==> src/rtl/vga_pkg.sv <==
// Shared constants for the VGA timing core: default 640x480@60 timing and
// the pattern-select encodings.
package vga_pkg;

  localparam int VGA_H_ACTIVE = 640;
  localparam int VGA_H_FPORCH = 16;
  localparam int VGA_H_SYNC   = 96;
  localparam int VGA_H_BPORCH = 48;
  localparam int VGA_V_ACTIVE = 480;
  localparam int VGA_V_FPORCH = 10;
  localparam int VGA_V_SYNC   = 2;
  localparam int VGA_V_BPORCH = 33;

  typedef enum logic [1:0] {
    MODE_SOLID = 2'd0,
    MODE_BARS  = 2'd1,
    MODE_CHECK = 2'd2,
    MODE_GRAD  = 2'd3
  } vga_mode_e;

endpackage

==> src/rtl/vga_edge_sync.sv <==
// Two-flop synchroniser for an asynchronous level input, followed by a
// rising-edge detector producing a single-cycle pulse.
module vga_edge_sync (
  input  logic clk_i,
  input  logic rst_i,
  input  logic d_i,
  output logic rise_o
);

  logic meta_q, sync_q, prev_q;

  // Synchroniser chain plus one history flop for edge detection.
  always_ff @(posedge clk_i) begin
    if (rst_i) begin
      meta_q <= 1'b0;
      sync_q <= 1'b0;
      prev_q <= 1'b0;
    end else begin
      meta_q <= d_i;
      sync_q <= meta_q;
      prev_q <= sync_q;
    end
  end

  assign rise_o = sync_q & ~prev_q;

endmodule

==> src/rtl/vga_timing_core.sv <==
// VGA raster timing generator with a small set of test patterns. Pixel
// rate is derived from CLOCK_50M by a tick enable; all outputs are
// registered one tick after the counter position they describe.
module vga_timing_core
  import vga_pkg::*;
#(
  parameter int COLOR_W   = 4,
  parameter int CLK_DIV   = 2,
  parameter int H_ACTIVE  = VGA_H_ACTIVE,
  parameter int H_FPORCH  = VGA_H_FPORCH,
  parameter int H_SYNC    = VGA_H_SYNC,
  parameter int H_BPORCH  = VGA_H_BPORCH,
  parameter int V_ACTIVE  = VGA_V_ACTIVE,
  parameter int V_FPORCH  = VGA_V_FPORCH,
  parameter int V_SYNC    = VGA_V_SYNC,
  parameter int V_BPORCH  = VGA_V_BPORCH,
  parameter bit HSYNC_POL = 1'b0,
  parameter bit VSYNC_POL = 1'b0,
  parameter int CNT_W     = 10
) (
  input  logic               CLOCK_50M,
  input  logic               RESET,
  input  logic [1:0]         MODE,
  input  logic               COLOR_UP,
  input  logic               COLOR_DOWN,
  output logic [COLOR_W-1:0] VGA_R,
  output logic [COLOR_W-1:0] VGA_G,
  output logic [COLOR_W-1:0] VGA_B,
  output logic               VGA_HSYNC,
  output logic               VGA_VSYNC,
  output logic [CNT_W-1:0]   PIXEL_X,
  output logic [CNT_W-1:0]   PIXEL_Y,
  output logic               ACTIVE,
  output logic               FRAME_START
);

  localparam int H_TOTAL = H_ACTIVE + H_FPORCH + H_SYNC + H_BPORCH;
  localparam int V_TOTAL = V_ACTIVE + V_FPORCH + V_SYNC + V_BPORCH;
  localparam int DIV_W   = (CLK_DIV > 1) ? $clog2(CLK_DIV) : 1;
  localparam int BAR_W   = H_ACTIVE / 8;
  // The gradient spans the visible width: take the top bits of x counted
  // within the bits needed to address H_ACTIVE, not within CNT_W.
  localparam int XW      = $clog2(H_ACTIVE);

  logic [DIV_W-1:0]   div_q;
  logic               tick;
  logic [CNT_W-1:0]   h_q, v_q;
  logic               frame_tick;
  logic               up_rise, dn_rise;
  logic [COLOR_W-1:0] pend_q;
  logic [COLOR_W-1:0] shlv_q;
  vga_mode_e          shmd_q;

  logic [COLOR_W-1:0] lvl_use;
  vga_mode_e          mode_use;
  logic [2:0]         bar_b;
  logic               act_d, hs_d, vs_d;
  logic [COLOR_W-1:0] r_d, g_d, b_d;

  // Tick fires on the first clock after reset and every CLK_DIV clocks after.
  assign tick       = (div_q == '0);
  assign frame_tick = tick && (h_q == '0) && (v_q == '0);

  // Pixel-rate divider.
  always_ff @(posedge CLOCK_50M) begin
    if (RESET || div_q == DIV_W'(CLK_DIV - 1)) div_q <= '0;
    else                                       div_q <= div_q + 1'b1;
  end

  // Raster position counters, advancing once per tick.
  always_ff @(posedge CLOCK_50M) begin
    if (RESET) begin
      h_q <= '0;
      v_q <= '0;
    end else if (tick) begin
      if (h_q == CNT_W'(H_TOTAL - 1)) begin
        h_q <= '0;
        v_q <= (v_q == CNT_W'(V_TOTAL - 1)) ? '0 : v_q + 1'b1;
      end else begin
        h_q <= h_q + 1'b1;
      end
    end
  end

  vga_edge_sync u_up (.clk_i(CLOCK_50M), .rst_i(RESET), .d_i(COLOR_UP),   .rise_o(up_rise));
  vga_edge_sync u_dn (.clk_i(CLOCK_50M), .rst_i(RESET), .d_i(COLOR_DOWN), .rise_o(dn_rise));

  // Pending level: simultaneous up and down edges cancel.
  always_ff @(posedge CLOCK_50M) begin
    if (RESET) pend_q <= '1;
    else if (up_rise && !dn_rise) pend_q <= pend_q + 1'b1;
    else if (dn_rise && !up_rise) pend_q <= pend_q - 1'b1;
  end

  // Shadow level and mode, latched only at the start of a frame.
  always_ff @(posedge CLOCK_50M) begin
    if (RESET) begin
      shlv_q <= '1;
      shmd_q <= MODE_SOLID;
    end else if (frame_tick) begin
      shlv_q <= pend_q;
      shmd_q <= vga_mode_e'(MODE);
    end
  end

  // Pixel (0,0) already belongs to the new frame, so it uses the values
  // being latched into the shadows on that same tick.
  always_comb begin
    lvl_use  = frame_tick ? pend_q : shlv_q;
    mode_use = frame_tick ? vga_mode_e'(MODE) : shmd_q;
    bar_b    = 3'(h_q / CNT_W'(BAR_W));
    act_d    = (h_q < CNT_W'(H_ACTIVE)) && (v_q < CNT_W'(V_ACTIVE));
    hs_d     = ((h_q >= CNT_W'(H_ACTIVE + H_FPORCH)) &&
                (h_q <  CNT_W'(H_ACTIVE + H_FPORCH + H_SYNC))) ? HSYNC_POL : !HSYNC_POL;
    vs_d     = ((v_q >= CNT_W'(V_ACTIVE + V_FPORCH)) &&
                (v_q <  CNT_W'(V_ACTIVE + V_FPORCH + V_SYNC))) ? VSYNC_POL : !VSYNC_POL;
    r_d      = '0;
    g_d      = '0;
    b_d      = '0;
    if (act_d) begin
      case (mode_use)
        MODE_SOLID: begin
          r_d = lvl_use; g_d = lvl_use; b_d = lvl_use;
        end
        MODE_BARS: begin
          r_d = bar_b[2] ? lvl_use : '0;
          g_d = bar_b[1] ? lvl_use : '0;
          b_d = bar_b[0] ? lvl_use : '0;
        end
        MODE_CHECK: begin
          if (h_q[5] ^ v_q[5]) begin
            r_d = lvl_use; g_d = lvl_use; b_d = lvl_use;
          end
        end
        default: begin
          r_d = h_q[XW-1 -: COLOR_W];
          g_d = h_q[XW-1 -: COLOR_W];
          b_d = h_q[XW-1 -: COLOR_W];
        end
      endcase
    end
  end

  // Output registers: updated on ticks, held otherwise; FRAME_START is a
  // single-clock pulse regardless of the divider ratio.
  always_ff @(posedge CLOCK_50M) begin
    if (RESET) begin
      VGA_R       <= '0;
      VGA_G       <= '0;
      VGA_B       <= '0;
      VGA_HSYNC   <= !HSYNC_POL;
      VGA_VSYNC   <= !VSYNC_POL;
      PIXEL_X     <= '0;
      PIXEL_Y     <= '0;
      ACTIVE      <= 1'b0;
      FRAME_START <= 1'b0;
    end else begin
      FRAME_START <= frame_tick;
      if (tick) begin
        VGA_R     <= r_d;
        VGA_G     <= g_d;
        VGA_B     <= b_d;
        VGA_HSYNC <= hs_d;
        VGA_VSYNC <= vs_d;
        PIXEL_X   <= h_q;
        PIXEL_Y   <= v_q;
        ACTIVE    <= act_d;
      end
    end
  end

endmodule

==> config.mk <==
export PLATFORM = asap7
export DESIGN_NAME = vga_timing_core
export DESIGN_NICKNAME = d
export VERILOG_FILES = /design/src/rtl/vga_pkg.sv /design/src/rtl/vga_edge_sync.sv /design/src/rtl/vga_timing_core.sv
export SDC_FILE = /design/constraint.sdc
export NUM_CORES = 1
export LEC_CHECK = 0
export ABC_AREA = 1
export BUFFER_PORTS_ARGS = -buffer_cell BUFx2_ASAP7_75t_R
export CAP_MARGIN = 25
export CORE_MARGIN = 0.75
export CORE_UTILIZATION = 45
export CORNER = TC
export CTS_CLUSTER_SIZE = 28
export DETAILED_ROUTE_END_ITERATION = 8
export PLACE_DENSITY_LB_ADDON = 0.1
export SYNTH_ARGS = -nofsm -noshare
export SYNTH_HDL_FRONTEND = slang
export SYNTH_SLANG_ARGS = --single-unit
export TNS_END_PERCENT = 20
==> constraint.sdc <==
# times in ps, capacitances in fF
create_clock -name CLOCK_50M -period 380 [get_ports CLOCK_50M]
set_input_delay 76 -clock CLOCK_50M [delete_from_list [all_inputs] [get_ports CLOCK_50M]]
set_output_delay 76 -clock CLOCK_50M [all_outputs]
set_load 1 [all_outputs]
==> results of run 1 <==
[worst max-delay path by stage]
stage	end	slack (ps)	from	cells past startpoint
2_1_floorplan	VGA_B[0]$_SDFFE_PP0N_	60	h_q[7]$_SDFFE_PP0N_	12
3_3_place_gp	VGA_B[1]$_SDFFE_PP0N_	28	h_q[9]$_SDFFE_PP0N_	10
3_5_place_dp	VGA_B[2]$_SDFFE_PP0N_	22	h_q[9]$_SDFFE_PP0N_	10
4_1_cts	VGA_B[2]$_SDFFE_PP0N_	18	h_q[9]$_SDFFE_PP0N_	10
5_1_grt	VGA_B[1]$_SDFFE_PP0N_	2	h_q[9]$_SDFFE_PP0N_	10
6_report	VGA_B[2]$_SDFFE_PP0N_	17	h_q[9]$_SDFFE_PP0N_	10
[cells by family (layout without fill, tap and decap cells)]
| family | Yosys count | count (layout) |
|---|---|---|
| buffers and inverters | 108 | 157 |
| and+or+nand+nor | 166 | 166 |
| adders and majority gates | 2 | 2 |
| xor gates and xnor gates | 3 | 3 |
| AOI/OAI and AO/OA | 122 | 122 |
| DFF | 73 | 73 |
[final cells by class]
| cell class | count | area, um^2 | area share |
|---|---|---|---|
| Clock buffer | 16 | 2.06 | 0.0318 |
| Inverter | 86 | 3.94 | 0.0609 |
| Multi-Input combinational cell | 293 | 30.6 | 0.474 |
| Sequential cell | 73 | 21.3 | 0.330 |
| Tap cell | 84 | 2.45 | 0.0379 |
| Timing Repair Buffer | 55 | 4.27 | 0.0661 |
[state kept, by name (all words and copies together), names as in the netlist, 2 cells and up]
| signal | cells |
|---|---|
| VGA_B | 4 |
| pend_q | 4 |
| PIXEL_X | 10 |
| VGA_R | 4 |
| PIXEL_Y | 10 |
| h_q | 10 |
| VGA_G | 4 |
| shmd_q | 2 |
| shlv_q | 4 |
| v_q | 10 |
[power breakdown]
group          switching [mW]  internal, mW  total [mW]
clock network          0.0789         0.101       0.180
registers             0.00628         0.246       0.252
logic                  0.0618        0.0418       0.104
total                   0.147         0.388       0.535
[layout by cell type, fill, tap and decap left out, types with 9 or more instances in the layout]
cell      instances
AOI21x1          27
OAI21x1          25
BUFx3            13
NAND2x1          44
AO21x1           21
AND3x1           17
BUFx2            45
NOR2x1           41
INVx1            83
DFFHQNx1         73
OR3x1             9
NAND3x1          17
AND2x2           13
OA21x2           42
BUFx4             9
[metrics by stage]
step	instance area [um^2]	total power, mW
after floorplan	58.8	0.350
after global placement	62.5	0.366
after detailed placement	62.5	0.366
after CTS	64.6	0.540
after global routing	64.6	0.554
final	64.6	0.535
[worst max-delay path, cell delays in order (launching register included)]
cell	delay (ps)
DFFHQNx1	98
NOR2x2	30
AOI211x1	40
NOR2x2	35
NAND2x2	23
NAND2x2	13
AOI21x1	31
OAI21x1	29
AOI21x1	19
OAI21x1	13
AOI21x1	14
[layer usage]
layer	routed length, um	vias up	track usage
M7	0	-	0
M6	0	0	0
M5	33	0	0.0342
M4	51	39	0.0218
M3	520	123	0.164
M2	437	2088	0.179
M1	-	1607	-
==> run_results.csv, run 1 <==
group,metric,value,unit
cts,numCtsBuffers,9,
placed_design,post-place-ws,22.4,ps
pwr,p_leak,57.7,nW
floorplan,io_pins,42,
hold_path,hold_path.class,"in -> reg",
critical_path,crit_type,"reg -> reg",
floorplan,std_cell_rows,42,
cts,cts_resized,0,
detailed_routing,first_pass_iters,4,
placed_design,io_buffers,41,
job,drv_cap,0,
logic_synthesis,synth_commonest_cells,"83 x INVx1, 73 x DFFHQNx1, 44 x NAND2x1",
global_route,grt_usage,0.0816,
sta,finalSetupViolCount,0,
sta,min_period,363,ps
floorplan,die_y,12.9,um
logic_synthesis,synth_area_leaders,"DFFHQNx1 36%, OA21x2 7.3%, NAND2x1 6.5%",
critical_path,r2r_cells,10,
placed_design,place_inst,591,
logic_synthesis,synthesis.instances,474,
finish,stdcell_count,607,
global_route,grt_pass1_vias,3707,
sta,finalCritPeriodShare,0.956,
logic_synthesis,synth_compound_area_frac,0.225,
sta,finalMaxSlewViolations,0,
detailed_routing,vias,3857,
sta,worst_pin_slew,146,ps
logic_synthesis,synth-main-ff-cell,"DFFHQNx1",
detailed_routing,drc,0,
logic_synthesis,synth.distinct_cells,34,
hold_path,hold_path_end,"u_up.meta_q$_SDFF_PP0_",
global_route,grt_overflow,0,
critical_path,required,428,ps
sta,finalHoldViolations,0,
sta,holdWs,30.8,ps
logic_synthesis,syn_nets,482,
logic_synthesis,synth_comb_area_leader,"simple AND/OR/NAND/NOR gates",
cts,clk_latency,63,ps
hold_path,hold_depth,2,
logic_synthesis,ys.warnings.count,1,
logic_synthesis,synth_top_area_cell,"DFFHQNx1",
finish,utilization,0.500,
placed_design,place_hpwl,776,um
sta,finClkSkew,3.75,ps
sta,rsz0062_at_grt,"no",
critical_path,worstPathArrival,412,ps
logic_synthesis,netlist_area,58.8,um^2
cts,clk_path_buf_depth,2,
cts,h-tree-depth,3,
floorplan,start_util,0.455,
critical_path,cp_max_fo,9,
critical_path,rrSetupSlack,17,ps
sta,setup_tns,0,ps
pwr,ir_drop,2.45,mV
logic_synthesis,synth-adder-area-share,0.00695,
logic_synthesis,synth_simple_gate_area_frac,0.280,
cts,post-cts-setup-buffer-count,0,
cts,cts_root_buf,"BUFx4",
detailed_routing,routed_wl,1.04,mm
floorplan,die_w,12.9,um
sta,slew_headroom,0.544,
logic_synthesis,ys_ff_latch,73,
finish,drive_gt1_frac,0.277,
detailed_routing,wl_per_cell,1.72,um
finish,antennaDiodeCount,0,
critical_path,worstReg2RegStart,"h_q[9]$_SDFFE_PP0N_",
critical_path,crit_path_end_kind,"flop",
sta,fmax,2750,MHz
critical_path,cp-start-kind,"flop",
logic_synthesis,yosysMostFrequentCell,"INVx1",
sta,setup_slack,16.8,ps
detailed_routing,drtAntennaViolNets,0,
logic_synthesis,yosysTopAreaCellShare,0.362,
detailed_routing,routed_via_density,6.35,
floorplan,coreArea,129,um^2
global_route,grt_max_degree,37,
logic_synthesis,async_flop_share,0,
floorplan,dieArea,167,um^2
finish,syn_to_final_growth,9.90,%
detailed_routing,drt_iter0_drc,62,
cts,path_clk_slew,23,ps
cts,clock_sinks,73,
finish,nNetsFinal,526,
logic_synthesis,yosysSeqAreaShare,0.362,
logic_synthesis,synthXorXnorAreaFrac,0.00819,
cts,cts_tree,"built",
hold_path,hp-start,"COLOR_UP",
pwr,power_density,8290,nW/um^2
critical_path,reg2reg_to,"VGA_B[2]$_SDFFE_PP0N_",
placed_design,place_congestion,0.559,
logic_synthesis,syn_area_per_cell,0.124,um^2
finish,fillCellCount,731,
status,outcome,"finished, final reports clean",
global_route,grt_first_pass_wirelength,1.70,mm
cts,ctsHoldBuffers,0,
Note: power is estimated with default switching activity, not from simulation.
==> run 2: changes to the inputs <==
- CORE_MARGIN: 0.75 -> 1.5
- CORE_UTILIZATION: 45 -> 30
==> run 2 against run 1 <==
  * Total power about the same
  * Sequential share of layout area is 0.54 points lower
  * First-iteration DRC count is 44% lower
  * Routed wire length grew 12%
  * Global-route usage is 3.0 points lower
  * Critical path type unchanged
  * Die area is 73% higher
  * Worst hold slack lost 1.8 ps
  * Clock power hardly changed
  * Core utilization shrank 16 points
  * Design area increased by 1.7%
  * Maximum frequency increased by 5.4%
==> run_results.csv, run 2 (synthesis gave the netlist of run 1 again) <==
group,metric,value,unit
floorplan,dieArea,289,um^2
detailed_routing,wl_m4,66,um
critical_path,path_common_cell,"AOI21x1",
cts,h-tree-depth,3,
sta,finalHoldViolations,0,
cts,cts_tree,"built",
detailed_routing,routed_via_density,6.10,
global_route,grt_max_degree,37,
detailed_routing,first_pass_iters,2,
status,outcome,"finished, final reports clean",
critical_path,cp_top_family,"compound AO/OA/AOI/OAI gates",
floorplan,die_y,17.0,um
critical_path,crit_path_end_kind,"flop",
finish,mostFrequentLayoutCells,"83 x INVx1, 73 x DFFHQNx1, 44 x NAND2x1",
finish,fillCellCount,935,
finish,multi_input_area,30.6,um^2
finish,stdcell_count,632,
global_route,grt_usage,0.0513,
pwr,ir_drop,1.81,mV
finish,final_common_cell,"INVx1",
finish,drive_gt1_frac,0.287,
critical_path,required,429,ps
cts,clk_latency,65,ps
detailed_routing,routed_wl,1.17,mm
pwr,switching_share,0.291,
placed_design,place_hpwl,900,um
critical_path,crit_type,"reg -> reg",
cts,cts_root_buf,"BUFx4",
detailed_routing,wl_m3,536,um
cts,ctsHoldBuffers,0,
sta,finalMaxSlewViolations,0,
detailed_routing,wl_m2,534,um
finish,regArea,21.3,um^2
cts,clock_sinks,73,
sta,finalCritPeriodShare,0.907,
critical_path,cp_max_fo,5,
cts,post-cts-setup-buffer-count,0,
sta,fmax,2900,MHz
pwr,power_density,8160,nW/um^2
pwr,internal_power,380,uW
critical_path,path_buf_inv,1,
sta,worst_pin_slew,157,ps
placed_design,place_congestion,0.520,
pwr,p_leak,58.7,nW
global_route,grt_first_pass_wirelength,1.86,mm
floorplan,io_pins,42,
floorplan,std_cell_rows,51,
detailed_routing,drtAntennaViolNets,0,
floorplan,coreArea,192,um^2
finish,nNetsFinal,533,
detailed_routing,drt_iter0_drc,35,
critical_path,cpMaxStageDelayCell,"DFFHQNx1",
pwr,p_sw,156,uW
placed_design,place_inst,616,
global_route,grt_overflow,0,
critical_path,worstPathArrival,394,ps
pwr,combPwrFrac,0.200,
global_route,grt_pass1_vias,3687,
floorplan,start_util,0.306,
finish,antennaDiodeCount,0,
detailed_routing,vias,3855,
sta,min_period,345,ps
sta,slew_headroom,0.509,
pwr,clockPowerShare,0.330,
finish,syn_to_final_growth,11.7,%
critical_path,cp-start-kind,"flop",
cts,clk_path_buf_depth,2,
critical_path,max_stage_delay,91,ps
cts,cts_resized,0,
cts,numCtsBuffers,9,
sta,rsz0062_at_grt,"no",
hold_path,hold_path.class,"in -> reg",
detailed_routing,wl_per_cell,1.85,um
pwr,share_seq_of_total_power,0.470,
sta,finalSetupViolCount,0,
sta,finClkSkew,4.62,ps
placed_design,io_buffers,41,
critical_path,crit_chain,"BUFx3, AND3x2, NOR2x2, NAND2x2, NAND2x2, AOI21x1, OAI21x1, AOI21x1, OAI21x1, AOI21x1",
cts,path_clk_slew,23,ps
sta,setup_tns,0,ps
detailed_routing,drc,0,
job,drv_cap,0,
floorplan,die_w,17.0,um
run 2: cell types whose count changed in the layout (fill, tap and decap cells not counted):
| cell | before | now |
|---|---|---|
| BUFx3 | 13 | 20 |
| BUFx2 | 45 | 41 |
| BUFx4f | 0 | 4 |
| BUFx10 | 2 | 0 |
| INVx3 | 0 | 1 |
| INVx5 | 0 | 1 |
run 2: final timing paths:
kind	startpoint	end	slack, ps	cells after the start
max	h_q[7]$_SDFFE_PP0N_	VGA_B[1]$_SDFFE_PP0N_	35	10
min reg2reg	u_dn.meta_q$_SDFF_PP0_	u_dn.sync_q$_SDFF_PP0_	51	1
min	COLOR_DOWN	u_dn.meta_q$_SDFF_PP0_	29	2
max reg2reg	h_q[7]$_SDFFE_PP0N_	VGA_B[1]$_SDFFE_PP0N_	35	10
run 2: through the flow:
step | worst slack [ps] | total power, mW | utilization | hold slack (ps) | cell area (um^2)
final | 35.4 | 0.536 | 0.342 | 29.0 | 65.7
after global routing | 22.6 | 0.554 | 0.342 | 22.6 | 65.7
after CTS | 35.9 | 0.542 | 0.342 | 25.1 | 65.7
after detailed placement | 39.4 | 0.371 | 0.332 | 51.0 | 63.7
after global placement | 43.4 | 0.370 | 0.332 | 49.7 | 63.7
after floorplan | 59.9 | 0.350 | - | 48.0 | 58.8
run 2: metal layers:
layer,up-vias,GRT usage,share of wire
M1,1621,-,-
M2,2074,0.122,0.46
M3,127,0.0957,0.46
M4,33,0.0166,0.056
M5,0,0.0165,0.026
M6,0,0,0
M7,-,0,0
run 2: cell type report:
| type | instances | area share |
|---|---|---|
| tap | 102 | 0.0453 |
| inverter | 86 | 0.0599 |
| clock inverter | 2 | 0.00266 |
| multi-input combinational | 293 | 0.466 |
| timing repair buffer | 62 | 0.0744 |
| clock buffer | 14 | 0.0278 |
| sequential | 73 | 0.324 |
run 2: power by group through the flow:
stage	Clock, mW	Sequential (mW)	Combinational [mW]
2_1_floorplan	0	0.261	0.0891
3_3_place_gp	0	0.261	0.109
3_5_place_dp	0	0.261	0.109
4_1_cts	0.180	0.252	0.110
5_1_grt	0.187	0.252	0.115
6_report	0.177	0.252	0.107
